===== src/rtl/noc_dev_ctrl.sv =====
// noc_dev_ctrl: device-side endpoint of the byte-serial NoC link.
// Parses the CmdW/DataW command stream, issues register writes, and queues
// read and write-ack requests in a small FIFO. A responder drains the FIFO
// and produces the CmdR/DataR response stream.
//
// Ports:
//   clk, rst        clock, asynchronous active-low reset
//   CmdW, DataW     inbound stream (CmdW=1 marks a header byte)
//   CmdR, DataR     outbound stream (CmdR=1 marks a header/idle byte)
//   reg_we, reg_waddr, reg_wdata   one-cycle register write strobe
//   reg_raddr, reg_rdata           register read port (rdata combinational)
//   err_clr         clears sticky error flags
//   err_ovf         sticky: request dropped because the FIFO was full
//   err_proto       sticky: illegal opcode or aborted packet
module noc_dev_ctrl #(
  parameter int unsigned RQ_DEPTH = 4
) (
  input  logic       clk,
  input  logic       rst,
  input  logic       CmdW,
  input  logic [7:0] DataW,
  output logic       CmdR,
  output logic [7:0] DataR,
  output logic       reg_we,
  output logic [7:0] reg_waddr,
  output logic [7:0] reg_wdata,
  output logic [7:0] reg_raddr,
  input  logic [7:0] reg_rdata,
  input  logic       err_clr,
  output logic       err_ovf,
  output logic       err_proto
);

  localparam int unsigned AW = $clog2(RQ_DEPTH);

  typedef enum logic [1:0] {P_IDLE, P_ADDR, P_LEN, P_DATA} pState_t;
  typedef enum logic [1:0] {R_IDLE, R_HDR, R_DATA} rState_t;

  // ---------------- parser ----------------
  pState_t    pState, pStateNext;
  logic       pIsWr, pIsWrNext;
  logic [7:0] pAddr, pAddrNext;
  logic [7:0] pLen, pLenNext;
  logic [7:0] pIdx, pIdxNext;
  logic       push;
  logic [7:0] pushLen;
  logic       weNext;
  logic [7:0] waddrNext, wdataNext;
  logic       protoSet;

  always_comb begin
    pStateNext = pState;
    pIsWrNext  = pIsWr;
    pAddrNext  = pAddr;
    pLenNext   = pLen;
    pIdxNext   = pIdx;
    push       = 1'b0;
    pushLen    = pLen;
    weNext     = 1'b0;
    waddrNext  = reg_waddr;
    wdataNext  = reg_wdata;
    protoSet   = 1'b0;
    if (CmdW) begin
      // A header mid-packet aborts it and is then decoded as a fresh header.
      if (pState != P_IDLE) protoSet = 1'b1;
      pStateNext = P_IDLE;
      case (DataW[7:5])
        3'b000: ;
        3'b001: begin pStateNext = P_ADDR; pIsWrNext = 1'b0; end
        3'b010: begin pStateNext = P_ADDR; pIsWrNext = 1'b1; end
        default: protoSet = 1'b1;
      endcase
    end else begin
      case (pState)
        P_ADDR: begin
          pAddrNext  = DataW;
          pStateNext = P_LEN;
        end
        P_LEN: begin
          pLenNext = DataW;
          pIdxNext = '0;
          pushLen  = DataW;
          if (!pIsWr || DataW == 8'd0) begin
            push       = 1'b1;
            pStateNext = P_IDLE;
          end else begin
            pStateNext = P_DATA;
          end
        end
        P_DATA: begin
          weNext    = 1'b1;
          waddrNext = pAddr + pIdx;
          wdataNext = DataW;
          pIdxNext  = pIdx + 8'd1;
          if (pIdx == pLen - 8'd1) begin
            push       = 1'b1;
            pStateNext = P_IDLE;
          end
        end
        default: ;
      endcase
    end
  end

  always_ff @(posedge clk or negedge rst) begin
    if (!rst) begin
      pState    <= P_IDLE;
      pIsWr     <= 1'b0;
      pAddr     <= '0;
      pLen      <= '0;
      pIdx      <= '0;
      reg_we    <= 1'b0;
      reg_waddr <= '0;
      reg_wdata <= '0;
    end else begin
      pState    <= pStateNext;
      pIsWr     <= pIsWrNext;
      pAddr     <= pAddrNext;
      pLen      <= pLenNext;
      pIdx      <= pIdxNext;
      reg_we    <= weNext;
      reg_waddr <= waddrNext;
      reg_wdata <= wdataNext;
    end
  end

  // ---------------- request FIFO ----------------
  // Entry: {isWr, addr, len}
  logic [16:0] fifo [RQ_DEPTH];
  logic [AW:0] wrPtr, rdPtr;
  logic        empty, full, pop, doPush, ovfSet;
  rState_t     rState, rStateNext;

  assign empty  = (wrPtr == rdPtr);
  assign full   = (wrPtr[AW] != rdPtr[AW]) && (wrPtr[AW-1:0] == rdPtr[AW-1:0]);
  assign pop    = (rState == R_IDLE) && !empty;
  assign doPush = push && (!full || pop);
  assign ovfSet = push && full && !pop;

  always_ff @(posedge clk) begin
    if (doPush) fifo[wrPtr[AW-1:0]] <= {pIsWr, pAddr, pushLen};
  end

  always_ff @(posedge clk or negedge rst) begin
    if (!rst) begin
      wrPtr <= '0;
      rdPtr <= '0;
    end else begin
      if (doPush) wrPtr <= wrPtr + 1'b1;
      if (pop)    rdPtr <= rdPtr + 1'b1;
    end
  end

  // ---------------- responder ----------------
  logic       rIsWr;
  logic [7:0] rAddr;
  logic [7:0] rLen, rLenNext;
  logic       cmdRNext;
  logic [7:0] dataRNext, raddrNext;

  always_comb begin
    rStateNext = rState;
    rLenNext   = rLen;
    cmdRNext   = 1'b1;
    dataRNext  = 8'h00;
    raddrNext  = reg_raddr;
    case (rState)
      R_IDLE: if (!empty) rStateNext = R_HDR;
      R_HDR: begin
        dataRNext = rIsWr ? 8'hC0 : 8'hA0;
        raddrNext = rAddr;
        rStateNext = (!rIsWr && rLen != 8'd0) ? R_DATA : R_IDLE;
      end
      R_DATA: begin
        // rLen counts data bytes still to emit.
        cmdRNext  = 1'b0;
        dataRNext = reg_rdata;
        raddrNext = reg_raddr + 8'd1;
        rLenNext  = rLen - 8'd1;
        if (rLen == 8'd1) rStateNext = R_IDLE;
      end
      default: rStateNext = R_IDLE;
    endcase
  end

  always_ff @(posedge clk or negedge rst) begin
    if (!rst) begin
      rState    <= R_IDLE;
      rIsWr     <= 1'b0;
      rAddr     <= '0;
      rLen      <= '0;
      CmdR      <= 1'b1;
      DataR     <= 8'h00;
      reg_raddr <= '0;
    end else begin
      rState    <= rStateNext;
      CmdR      <= cmdRNext;
      DataR     <= dataRNext;
      reg_raddr <= raddrNext;
      if (pop) {rIsWr, rAddr, rLen} <= fifo[rdPtr[AW-1:0]];
      else     rLen <= rLenNext;
    end
  end

  // ---------------- sticky errors (set wins over clear) ----------------
  always_ff @(posedge clk or negedge rst) begin
    if (!rst) begin
      err_ovf   <= 1'b0;
      err_proto <= 1'b0;
    end else begin
      if (ovfSet)       err_ovf <= 1'b1;
      else if (err_clr) err_ovf <= 1'b0;
      if (protoSet)     err_proto <= 1'b1;
      else if (err_clr) err_proto <= 1'b0;
    end
  end

endmodule


===== config.mk =====
export PLATFORM = asap7
export DESIGN_NAME = noc_dev_ctrl
export DESIGN_NICKNAME = d
export VERILOG_FILES = /design/src/rtl/noc_dev_ctrl.sv
export SDC_FILE = /design/constraint.sdc
export NUM_CORES = 1
export LEC_CHECK = 0
export BUFFER_PORTS_ARGS = -buffer_cell BUFx2_ASAP7_75t_R
export CORE_MARGIN = 1.5
export CORE_UTILIZATION = 50
export CORNER = TC
export DETAILED_ROUTE_END_ITERATION = 7
export PLACE_DENSITY = 0.69
export SYNTH_ARGS = -nofsm -noshare
export SYNTH_HDL_FRONTEND = slang
export SYNTH_SLANG_ARGS = --single-unit
export TNS_END_PERCENT = 30

===== constraint.sdc =====
# times in ps, capacitances in fF
create_clock -name clk -period 540 [get_ports clk]
set_input_delay 27 -clock clk [delete_from_list [all_inputs] [get_ports clk]]
set_output_delay 27 -clock clk [all_outputs]
set_load 10 [all_outputs]

==> results of run 1 <==
[power by group through the flow]
stage / sequential (mW) / clock [mW] / combinational, mW
4_1_cts: 0.612 / 0.304 / 0.719
3_3_place_gp: 0.621 / 0 / 0.702
2_1_floorplan: 0.603 / 0 / 0.636
6_report: 0.612 / 0.302 / 0.717
3_5_place_dp: 0.622 / 0 / 0.707
5_1_grt: 0.620 / 0.314 / 0.751
[registers in the layout (all words and copies together) (netlist names)]
| name | flops |
|---|---|
| rLen | 8 |
| pIdx | 8 |
| pAddr | 8 |
| rState | 2 |
| DataR | 8 |
| err_proto | 1 |
| rIsWr | 1 |
| pIsWr | 1 |
| reg_we | 1 |
| err_ovf | 1 |
| pState | 2 |
| reg_waddr | 8 |
| wrPtr | 3 |
| CmdR | 1 |
| rAddr | 8 |
| reg_wdata | 8 |
| rdPtr | 3 |
| pLen | 8 |
| reg_raddr | 8 |
| fifo | 68 |
[Yosys cell counts, types with 2 or more instances]
cell	number
XNOR2x1	2
BUFx3	6
XNOR2x2	20
OR4x1	5
XOR2x2	10
OA21x2	39
AO221x1	4
DFFHQNx1	68
OR3x1	16
NOR2x1	26
OAI22x1	2
OR2x2	13
BUFx2	36
AO22x1	2
AO21x1	86
OA211x2	33
INVx1	107
AND5x1	4
MAJx2	2
FAx1	5
NAND2x1	39
AOI21x1	58
DFFASRHQNx1	88
AO32x1	4
AND4x1	3
BUFx6f	6
AND3x1	70
NAND2x2	4
OAI21x1	8
AND2x2	35
[worst paths after layout]
path | start | endpoint
setup / recovery | pLen[0] | wrPtr[2]
hold / removal | rst | rdPtr[0]
setup reg to reg | pLen[0] | wrPtr[2]
hold reg to reg | fifo[1][14] | fifo[1][14]
max in group asynchronous | rst | pState[1]
min in group clk | DataW[3] | reg_wdata[3]
[worst max-delay path, cell delays in order (launching register included)]
cell,delay [ps]
DFFASRHQNx1,80
AND5x2,52
XNOR2x1,25
AND3x1,25
OA211x2,31
AO32x1,81
NAND2x2,62
XOR2x2,53
[routing by layer]
| metal | routed length, microns | vias to the layer above | track usage (%) |
|---|---|---|---|
| M6 | 0 | 0 | 0 |
| M7 | 0 | - | 0 |
| M3 | 1110 | 383 | 17.1 |
| M1 | - | 2946 | - |
| M2 | 881 | 4280 | 20.0 |
| M5 | 32 | 0 | 1.39 |
| M4 | 204 | 30 | 2.51 |
[cells by family (layout without fill, tap and decap cells)]
logic type                 count (synthesis)  after routing  synth area share (%)
buffers and inverters                    158            257                  8.04
other                                      1             88                0.0385
adders and majority gates                  7              7                  1.13
xor gates and xnor gates                  32             32                  4.54
DFF                                      156            156                  46.8
AOI/OAI and AO/OA                        238            238                  22.0
and+or+nand+nor                          218            218                  17.5
[cell type report]
type / count / share of cell area, %
flip-flops and latches: 156 / 40.8
multi-input cells: 495 / 39.4
repair buffers: 117 / 6.73
inverters: 108 / 3.64
clock buffers: 22 / 3.09
tie cells: 88 / 2.96
well taps: 110 / 2.46
clock inverters: 10 / 0.918
[repair_timing]
item                      CTS  global route
hold buffers               51             0
gates resized for setup     0             0
setup buffers               0             0
hold endpoints to repair   54             0
==> results.tsv, run 1 <==
stage	metric	value	unit
route	Vias/cell	6.91	
global_route	largest net degree at the start of global routing	65	
sta	Slew Limit Fails	0	
floorplanning	# IOs	56	
route	Routed Antenna Nets	0	
floorplanning	die height	18.1	microns
logic_synthesis	distinct cell type count after synthesis	39	
worst_setup_path	crit path kind	reg2reg	
logic_synthesis	Ys Warns	1	
sta	Worst-Margin Slew	211	ps
sta	Setup Skew	6.74	ps
place	Cell Area, Placed	121	sq um
clocking	Reg clk slew, reported paths	18	ps
route	DR vias	7639	
logic_synthesis	Top FF cell, synth	DFFASRHQNx1	
sta	fin crit period	443	ps
logic_synthesis	Post-synth ARST share	56.4	%
finish	multi-input logic area	51.3	sq um
global_route	global-route wire length before repair	3.57	mm
finish	storage element area	53.2	sq um
worst_setup_path	Worst Path Max Fanout	18	
global_route	gr usage total	8.41	%
clocking	H-tree depth	4	
clocking	CTS tree	built	
worst_setup_path	critical path arrival	507	ps
floorplanning	core area	223	sq um
floorplanning	Initial Util	51.0	%
sta	RSZ-0062 raised after global routing	false	
logic_synthesis	Post-Synthesis Cells	810	
finish	Layout fillers	1202	
pwr	Max VDD drop	5.15	mV
finish	antenna cells	0	
pwr	Power Internal	1.01	mW
pwr	Clock power frac	18.5	%
worst_setup_path	reg2reg path depth	7	
place	detailed placement HPWL	1.55	mm
pwr	Leak	98.9	nW
route	WL/cell	2.01	microns
worst_setup_path	crit start category	register	
place	Placer Congestion	0.549	
outcome	outcome	finished, final reports clean	
finish	commonest non-fill, non-tap cell in the layout	INVx1	
clocking	root buf cell	BUFx4	
sta	final hold vios	0	
route	DRT Wirelength	2.23	mm
sta	Fmax	2.26	GHz
pwr	Reg power frac	37.5	%
clocking	Num CTS Buffers	17	
clocking	Clock Sinks	156	
logic_synthesis	Yosys top cell by area	DFFASRHQNx1	
sta	fin crit share	82.1	%
finish	share of cells above drive strength 1	30.9	%
sta	Rel. slew slack	34.1	%
route	DRC viols	0	
worst_setup_path	flop2flop setup slack	97	ps
place	DP Cell Count	1023	
logic_synthesis	Cell Area, Synth	114	sq um
finish	number of nets in the layout	1008	
place	input/output buffers	55	
clocking	clock buffer depth	2	
finish	Layout Area Growth over Synthesis	14.6	%
pwr	final total power	1.63	mW
sta	hold slack	4.48	ps
sta	# setup viols final	0	
logic_synthesis	Avg Cell Area, Syn	0.140	sq um
finish	commonest non-fill, non-tap cells in the layout	INVx1, BUFx2, DFFASRHQNx1, TIEHIx1, AO21x1	
clocking	Clk Latency, worst-skew pair	86	ps
finish	post-route cell area	130	sq um
finish	non-filler cells, final	1106	
floorplanning	Die X	18.1	microns
worst_setup_path	crit path capture type	register	
sta	setup TNS	0	ps
route	router iterations before antenna repair	4	
finish	final core utilization	58.4	%
floorplanning	Die ar.	327	sq um
logic_synthesis	post-synth top area share	29.4	%
pwr	power per cell area	12500	nW/um^2
pwr	Switching Power	0.624	mW
worst_setup_path	required time worst endpoint	604	ps
pwr	Gate power share	44.0	%
global_route	vias in the first global route	6842	
logic_synthesis	register bit total from synthesis	156	
place	dpl ws	107	ps
route	drt initial violations	181	
logic_synthesis	ranking of synthesized cells by area	DFFASRHQNx1, DFFHQNx1, AO21x1, AOI21x1, AND3x1	
worst_hold_path	Hold Path Class	in2async	
logic_synthesis	Seq/Total Area, Yosys	46.8	%
floorplanning	Core Rows	55	
flow_run	Max Cap Violations	0	
pwr	switching share of power	38.3	%
sta	Worst Setup Slack, final	96.6	ps
global_route	grt total ovfl	0	
Note: power is estimated with default switching activity, not from simulation.
==> run 2: changes to the inputs <==
==> constraint.sdc (replaced) <==
# times in ps, capacitances in fF
create_clock -name clk -period 440 [get_ports clk]
set_input_delay 22 -clock clk [delete_from_list [all_inputs] [get_ports clk]]
set_output_delay 22 -clock clk [all_outputs]
set_load 10 [all_outputs]
==> run 2 against run 1 <==
  * Non-clock buffer count up 23
  * Sequential cell count stayed put
  * Sequential power up 21%
  * Largest cell class unchanged
  * Clock skew up 0.20 ps
  * Global-route usage barely moved
  * Combinational power is 25% higher
==> results.tsv, run 2 (synthesis gave the netlist of run 1 again) <==
stage	metric	value	unit	change
worst_hold_path	Hold Startpoint	DataW[3]		
clocking	root buf cell	BUFx4		unchanged
pwr	Reg power frac	37.1	%	was 37.5%
clocking	CTS tree	built		unchanged
worst_hold_path	Hold Path Class	in2reg		was in2async
clocking	Num CTS Buffers	17		unchanged
sta	Fmax	2.49	GHz	was 2.26 GHz
global_route	vias in the first global route	6982		was 6842
worst_setup_path	crit path capture type	register		unchanged
pwr	Switching Power	0.767	mW	was 0.624 mW
worst_setup_path	required time worst endpoint	505	ps	was 604 ps
global_route	gr usage total	8.43	%	was 8.41%
sta	Rel. slew slack	42.6	%	was 34.1%
route	DRT Wirelength	2.23	mm	about the same
worst_setup_path	critical register-to-register path startpoint	pAddr[0]		was pLen[0]
clocking	Clk Latency, worst-skew pair	86	ps	about the same
floorplanning	Die ar.	327	sq um	unchanged
sta	setup TNS	0	ps	unchanged
clocking	Clock Sinks	156		unchanged
worst_setup_path	most used cell, CP	FAx1		
pwr	Power Internal	1.24	mW	was 1.01 mW
floorplanning	core area	223	sq um	unchanged
route	router iterations before antenna repair	3		was 4
sta	final hold vios	0		unchanged
worst_setup_path	CP Buf/Inv Count	3		was 0
global_route	grt total ovfl	0		unchanged
worst_setup_path	Critical Path Max Stage Delay	61	ps	was 81 ps
sta	Slew Limit Fails	0		unchanged
worst_setup_path	crit path kind	reg2reg		unchanged
worst_setup_path	worst path cell trace	OR2x2, MAJx2, MAJx2, INVx1, FAx1, INVx1, FAx1, INVx1, FAx1, FAx1, XNOR2x2, XNOR2x2, AO21x1		was AND5x2, XNOR2x1, AND3x1, OA211x2, AO32x1, NAND2x2, XOR2x2
finish	share of cells above drive strength 1	32.5	%	was 30.9%
worst_setup_path	Worst Path Max Fanout	3		was 18
route	drt initial violations	130		was 181
pwr	Clock power frac	18.2	%	was 18.5%
clocking	H-tree depth	4		unchanged
flow_run	Max Cap Violations	0		unchanged
sta	fin crit period	401	ps	was 443 ps
pwr	final total power	2.00	mW	was 1.63 mW
pwr	power per cell area	15200	nW/um^2	was 12500 nW/um^2
finish	Largest register FFs	68		unchanged
place	detailed placement HPWL	1.53	mm	was 1.55 mm
sta	RSZ-0062 raised after global routing	false		unchanged
place	Placer Congestion	0.551		was 0.549
clocking	clock buffer depth	2		unchanged
floorplanning	die height	18.1	microns	unchanged
global_route	global-route wire length before repair	3.57	mm	about the same
worst_setup_path	crit-path leading delay family	adder cells		was simple AND/OR/NAND/NOR gates
finish	antenna cells	0		unchanged
finish	Layout Area Growth over Synthesis	15.9	%	was 14.6%
worst_setup_path	reg2reg path depth	13		was 7
worst_setup_path	critical path arrival	466	ps	was 507 ps
pwr	switching share of power	38.3	%	about the same
sta	Setup Skew	6.94	ps	was 6.74 ps
floorplanning	Initial Util	51.0	%	unchanged
sta	fin crit share	91.1	%	was 82.1%
floorplanning	# IOs	56		unchanged
pwr	Max VDD drop	6.00	mV	was 5.15 mV
place	input/output buffers	55		unchanged
global_route	largest net degree at the start of global routing	67		was 65
worst_setup_path	critical path depth	13		was 7
route	Routed Antenna Nets	0		unchanged
clocking	Reg clk slew, reported paths	17	ps	was 18 ps
sta	Worst-Margin Slew	184	ps	was 211 ps
route	WL/cell	1.98	microns	was 2.01 microns
route	DRC viols	0		unchanged
pwr	Gate power share	44.7	%	was 44.0%
finish	commonest non-fill, non-tap cell in the layout	BUFx2		was INVx1
worst_setup_path	Slowest-stage cell, CP	DFFASRHQNx1		was AO32x1
place	DP Cell Count	1031		was 1023
floorplanning	Core Rows	55		unchanged
finish	commonest non-fill, non-tap cells in the layout	BUFx2, INVx1, DFFASRHQNx1, TIEHIx1, AO21x1		was INVx1, BUFx2, DFFASRHQNx1, TIEHIx1, AO21x1
route	DR vias	7694		was 7639
pwr	Leak	101	nW	was 98.9 nW
route	Vias/cell	6.81		was 6.91
finish	non-filler cells, final	1129		was 1106
outcome	outcome	finished, final reports clean		unchanged
worst_setup_path	Worst Setup SP	pAddr[0]		was pLen[0]
finish	number of nets in the layout	1031		was 1008
sta	# setup viols final	0		unchanged
clocking	Setup Buffers After CTS	0		unchanged
worst_hold_path	depth of the worst hold-timing path	4		
floorplanning	Die X	18.1	microns	unchanged
worst_setup_path	crit start category	register		unchanged
-- run 2: changes by cell type in the layout (fill, tap and decap cells not counted) --
cell          before  now
BUFx10            16   17
BUFx2            106  121
BUFx3             11   19
BUFx4f             2    0
BUFx8              2    1
CKINVDCx5p33       1    0
INVx3              1    3
INVx4              2    5
INVx5              5    3
-- run 2: what timing repair did --
| action | in CTS | in global routing |
|---|---|---|
| endpoints found under the hold margin | 64 | 11 |
| gates resized for setup | 0 | 0 |
| hold buffers | 59 | 7 |
-- run 2: worst min-delay path, cell delays in order --
cell and delay, ps:
BUFx2 15, BUFx2 22, BUFx2 23, AO21x1 21
-- run 2: cell type report --
type | instances | area (sq um)
Clock inverter | 12 | 1.08
Fill cell | 1218 | 91.2
Sequential cell | 156 | 53.2
Tie cell | 88 | 3.85
Inverter | 108 | 4.74
Clock buffer | 20 | 3.82
Tap cell | 110 | 3.21
Timing Repair Buffer | 140 | 10.6
Multi-Input combinational cell | 495 | 51.3
-- run 2: through the flow --
step | hold WS [ps] | cell area (sq um) | worst slack, ps | util [%]
after detailed placement | 31.0 | 122 | 41.9 | 54.7
after CTS | 0.0936 | 131 | 37.6 | 58.8
final | 3.57 | 132 | 39.0 | 59.1
after global placement | 30.4 | 122 | 46.4 | 54.7
after floorplan | -4.67 | 117 | 14.1 | -
after global routing | 0.316 | 132 | 28.7 | 59.1
-- run 2: worst paths after layout --
| check | slack [ps] | to |
|---|---|---|
| min | 4 | pAddr[3] |
| min reg2reg | 51 | fifo[1][9] |
| max in group asynchronous | 351 | CmdR |
| min in group asynchronous | 10 | rLen[0] |
| max reg2reg | 39 | reg_waddr[7] |
| max | 39 | reg_waddr[7] |
-- run 2: power by group through the flow --
stage | Clock, mW | Sequential, mW | Combinational, mW
finish | 0.365 | 0.743 | 0.896
global route | 0.379 | 0.753 | 0.941
CTS | 0.366 | 0.744 | 0.898
detailed placement | 0 | 0.757 | 0.878
global placement | 0 | 0.755 | 0.874
floorplan | 0 | 0.739 | 0.780
-- run 2: layer usage --
metal / vias to the layer above / wire [microns] / share of wire (%) / global-route usage (%)
M1: 2991 / - / - / -
M2: 4285 / 888 / 40 / 20.0
M3: 379 / 1120 / 50 / 17.2
M4: 39 / 186 / 8.3 / 2.34
M5: 0 / 34 / 1.5 / 1.47
M6: 0 / 0 / 0 / 0
M7: - / 0 / 0 / 0
==> run 3: changes to the inputs <==
--- a/config.mk
+++ b/config.mk
@@ -7,10 +7,10 @@
 export LEC_CHECK = 0
 export BUFFER_PORTS_ARGS = -buffer_cell BUFx2_ASAP7_75t_R
 export CORE_MARGIN = 1.5
-export CORE_UTILIZATION = 50
+export CORE_UTILIZATION = 61
 export CORNER = TC
 export DETAILED_ROUTE_END_ITERATION = 7
-export PLACE_DENSITY = 0.69
+export PLACE_DENSITY = 0.81
 export SYNTH_ARGS = -nofsm -noshare
 export SYNTH_HDL_FRONTEND = slang
 export SYNTH_SLANG_ARGS = --single-unit
==> run 3 against run 2 <==
  * Worst hold slack better by 0.42 ps
  * Register-to-register slack worse by 2 ps
  * Clock skew is 0.74 ps lower
  * Clock power hardly changed
  * Die area is 15% lower
  * Critical endpoint unchanged
  * Largest power group unchanged
==> results.tsv, run 3 (synthesis gave the netlist of run 1 again) <==
stage	metric	value	unit	change
global_route	largest net degree at the start of global routing	60		was 67
worst_hold_path	Hold Path Class	in2reg		unchanged
route	drt initial violations	203		was 130
floorplanning	Core Rows	50		was 55
floorplanning	die height	16.6	microns	was 18.1 microns
sta	setup TNS	0	ps	unchanged
route	DRT Wirelength	2.21	mm	was 2.23 mm
floorplanning	Die X	16.6	microns	was 18.1 microns
worst_setup_path	required time worst endpoint	504	ps	was 505 ps
route	DR vias	7903		was 7694
pwr	Max VDD drop	5.00	mV	was 6.00 mV
finish	commonest non-fill, non-tap cells in the layout	BUFx2, INVx1, DFFASRHQNx1, TIEHIx1, AO21x1		unchanged
place	input/output buffers	55		unchanged
finish	post-route cell area	131	sq um	was 132 sq um
sta	RSZ-0062 raised after global routing	false		unchanged
worst_setup_path	crit path kind	reg2reg		unchanged
floorplanning	Initial Util	61.9	%	was 51.0%
sta	fin crit share	91.6	%	was 91.1%
sta	Rel. slew slack	50.7	%	was 42.6%
worst_setup_path	crit path capture type	register		unchanged
clocking	Num CTS Buffers	17		unchanged
sta	Fmax	2.48	GHz	was 2.49 GHz
place	detailed placement HPWL	1.49	mm	was 1.53 mm
floorplanning	# IOs	56		unchanged
clocking	Clock Sinks	156		unchanged
sta	Worst-Margin Slew	158	ps	was 184 ps
global_route	vias in the first global route	7146		was 6982
sta	Setup Skew	6.19	ps	was 6.94 ps
worst_setup_path	crit start category	register		unchanged
pwr	Leak	101	nW	about the same
sta	# setup viols final	0		unchanged
route	Vias/cell	7.09		was 6.81
finish	commonest non-fill, non-tap cell in the layout	BUFx2		unchanged
sta	Worst Setup Slack, final	36.8	ps	was 39.0 ps
clocking	Reg clk slew, reported paths	17	ps	about the same
floorplanning	core area	184	sq um	was 223 sq um
clocking	H-tree depth	4		unchanged
global_route	gr usage total	9.77	%	was 8.43%
global_route	grt total ovfl	0		unchanged
place	dpl ws	41.0	ps	was 41.9 ps
place	Cell Area, Placed	122	sq um	about the same
route	Routed Antenna Nets	0		unchanged
route	WL/cell	1.98	microns	about the same
flow_run	Max Cap Violations	0		unchanged
floorplanning	Die ar.	277	sq um	was 327 sq um
global_route	global-route wire length before repair	3.55	mm	was 3.57 mm
pwr	power per cell area	15300	nW/um^2	was 15200 nW/um^2
clocking	root buf cell	BUFx4		unchanged
finish	Layout Area Growth over Synthesis	15.5	%	was 15.9%
finish	Largest register FFs	68		unchanged
finish	Layout fillers	896		was 1218
finish	share of cells above drive strength 1	32.2	%	was 32.5%
route	DRC viols	0		unchanged
route	router iterations before antenna repair	4		was 3
sta	fin crit period	403	ps	was 401 ps
sta	Slew Limit Fails	0		unchanged
worst_setup_path	Worst Path Max Fanout	3		unchanged
worst_setup_path	critical path arrival	468	ps	was 466 ps
clocking	CTS tree	built		unchanged
place	Placer Congestion	0.559		was 0.551
sta	final hold vios	0		unchanged
outcome	outcome	finished, final reports clean		unchanged
clocking	Clk Latency, worst-skew pair	85	ps	was 86 ps
clocking	clock buffer depth	2		unchanged
finish	number of nets in the layout	1027		was 1031
finish	antenna cells	0		unchanged
run 3: per-stage QoR:
step	cells	util [%]	hold WS [ps]	total power [mW]
6_report	1115	71.4	3.98	2.00
5_1_grt	1115	71.4	0.0932	2.07
4_1_cts	1112	71.3	0.0451	2.01
3_5_place_dp	1019	66.2	37.3	1.63
3_3_place_gp	1019	66.2	37.4	1.62
2_1_floorplan	897	-	-4.67	1.52
run 3: repair_timing:
item                                    in CTS  in global routing
endpoints found under the setup margin       0                  0
hold endpoints to repair                    96                  3
setup buffers                                0                  0
hold buffers                                61                  3
run 3: power by group:
group	internal, mW	total (mW)	switching (mW)
logic	0.415	0.898	0.483
registers	0.629	0.745	0.116
clock network	0.202	0.362	0.160
run 3: final cells by class:
class	count	area, sq um	share of cell area (%)
Clock buffer	23	4.21	3.21
Clock inverter	9	0.729	0.555
Sequential cell	156	53.2	40.5
Tie cell	88	3.85	2.93
Inverter	108	4.74	3.61
Timing Repair Buffer	136	10.3	7.88
Multi-Input combinational cell	495	51.3	39.1
Tap cell	100	2.92	2.22
run 3: routing by layer:
layer | GRT usage, % | wire length, microns
M2 | 22.2 | 778
M3 | 20.3 | 1120
M4 | 2.43 | 255
M5 | 2.60 | 54
M6 | 0 | 0
M7 | 0 | 0
run 3: final timing paths:
check | end | from | cells after the start | slack (ps)
setup / recovery | reg_waddr[7] | pAddr[0] | 13 | 37
hold / removal | pAddr[4] | DataW[4] | 4 | 4
setup reg to reg | reg_waddr[7] | pAddr[0] | 13 | 37
hold reg to reg | fifo[1][13] | fifo[1][13] | 1 | 52
max in group asynchronous | pLen[5] | rst | 6 | 369
min in group asynchronous | CmdR | rst | 6 | 8
run 3: worst max-delay path, cell delays in order, from the launching register on:
cell and delay, ps:
DFFASRHQNx1 62, OR2x2 33, MAJx2 30, MAJx2 27, INVx1 13, FAx1 18
INVx1 17, FAx1 19, INVx1 18, FAx1 25, FAx1 32, XNOR2x2 43
XNOR2x2 28, AO21x1 18
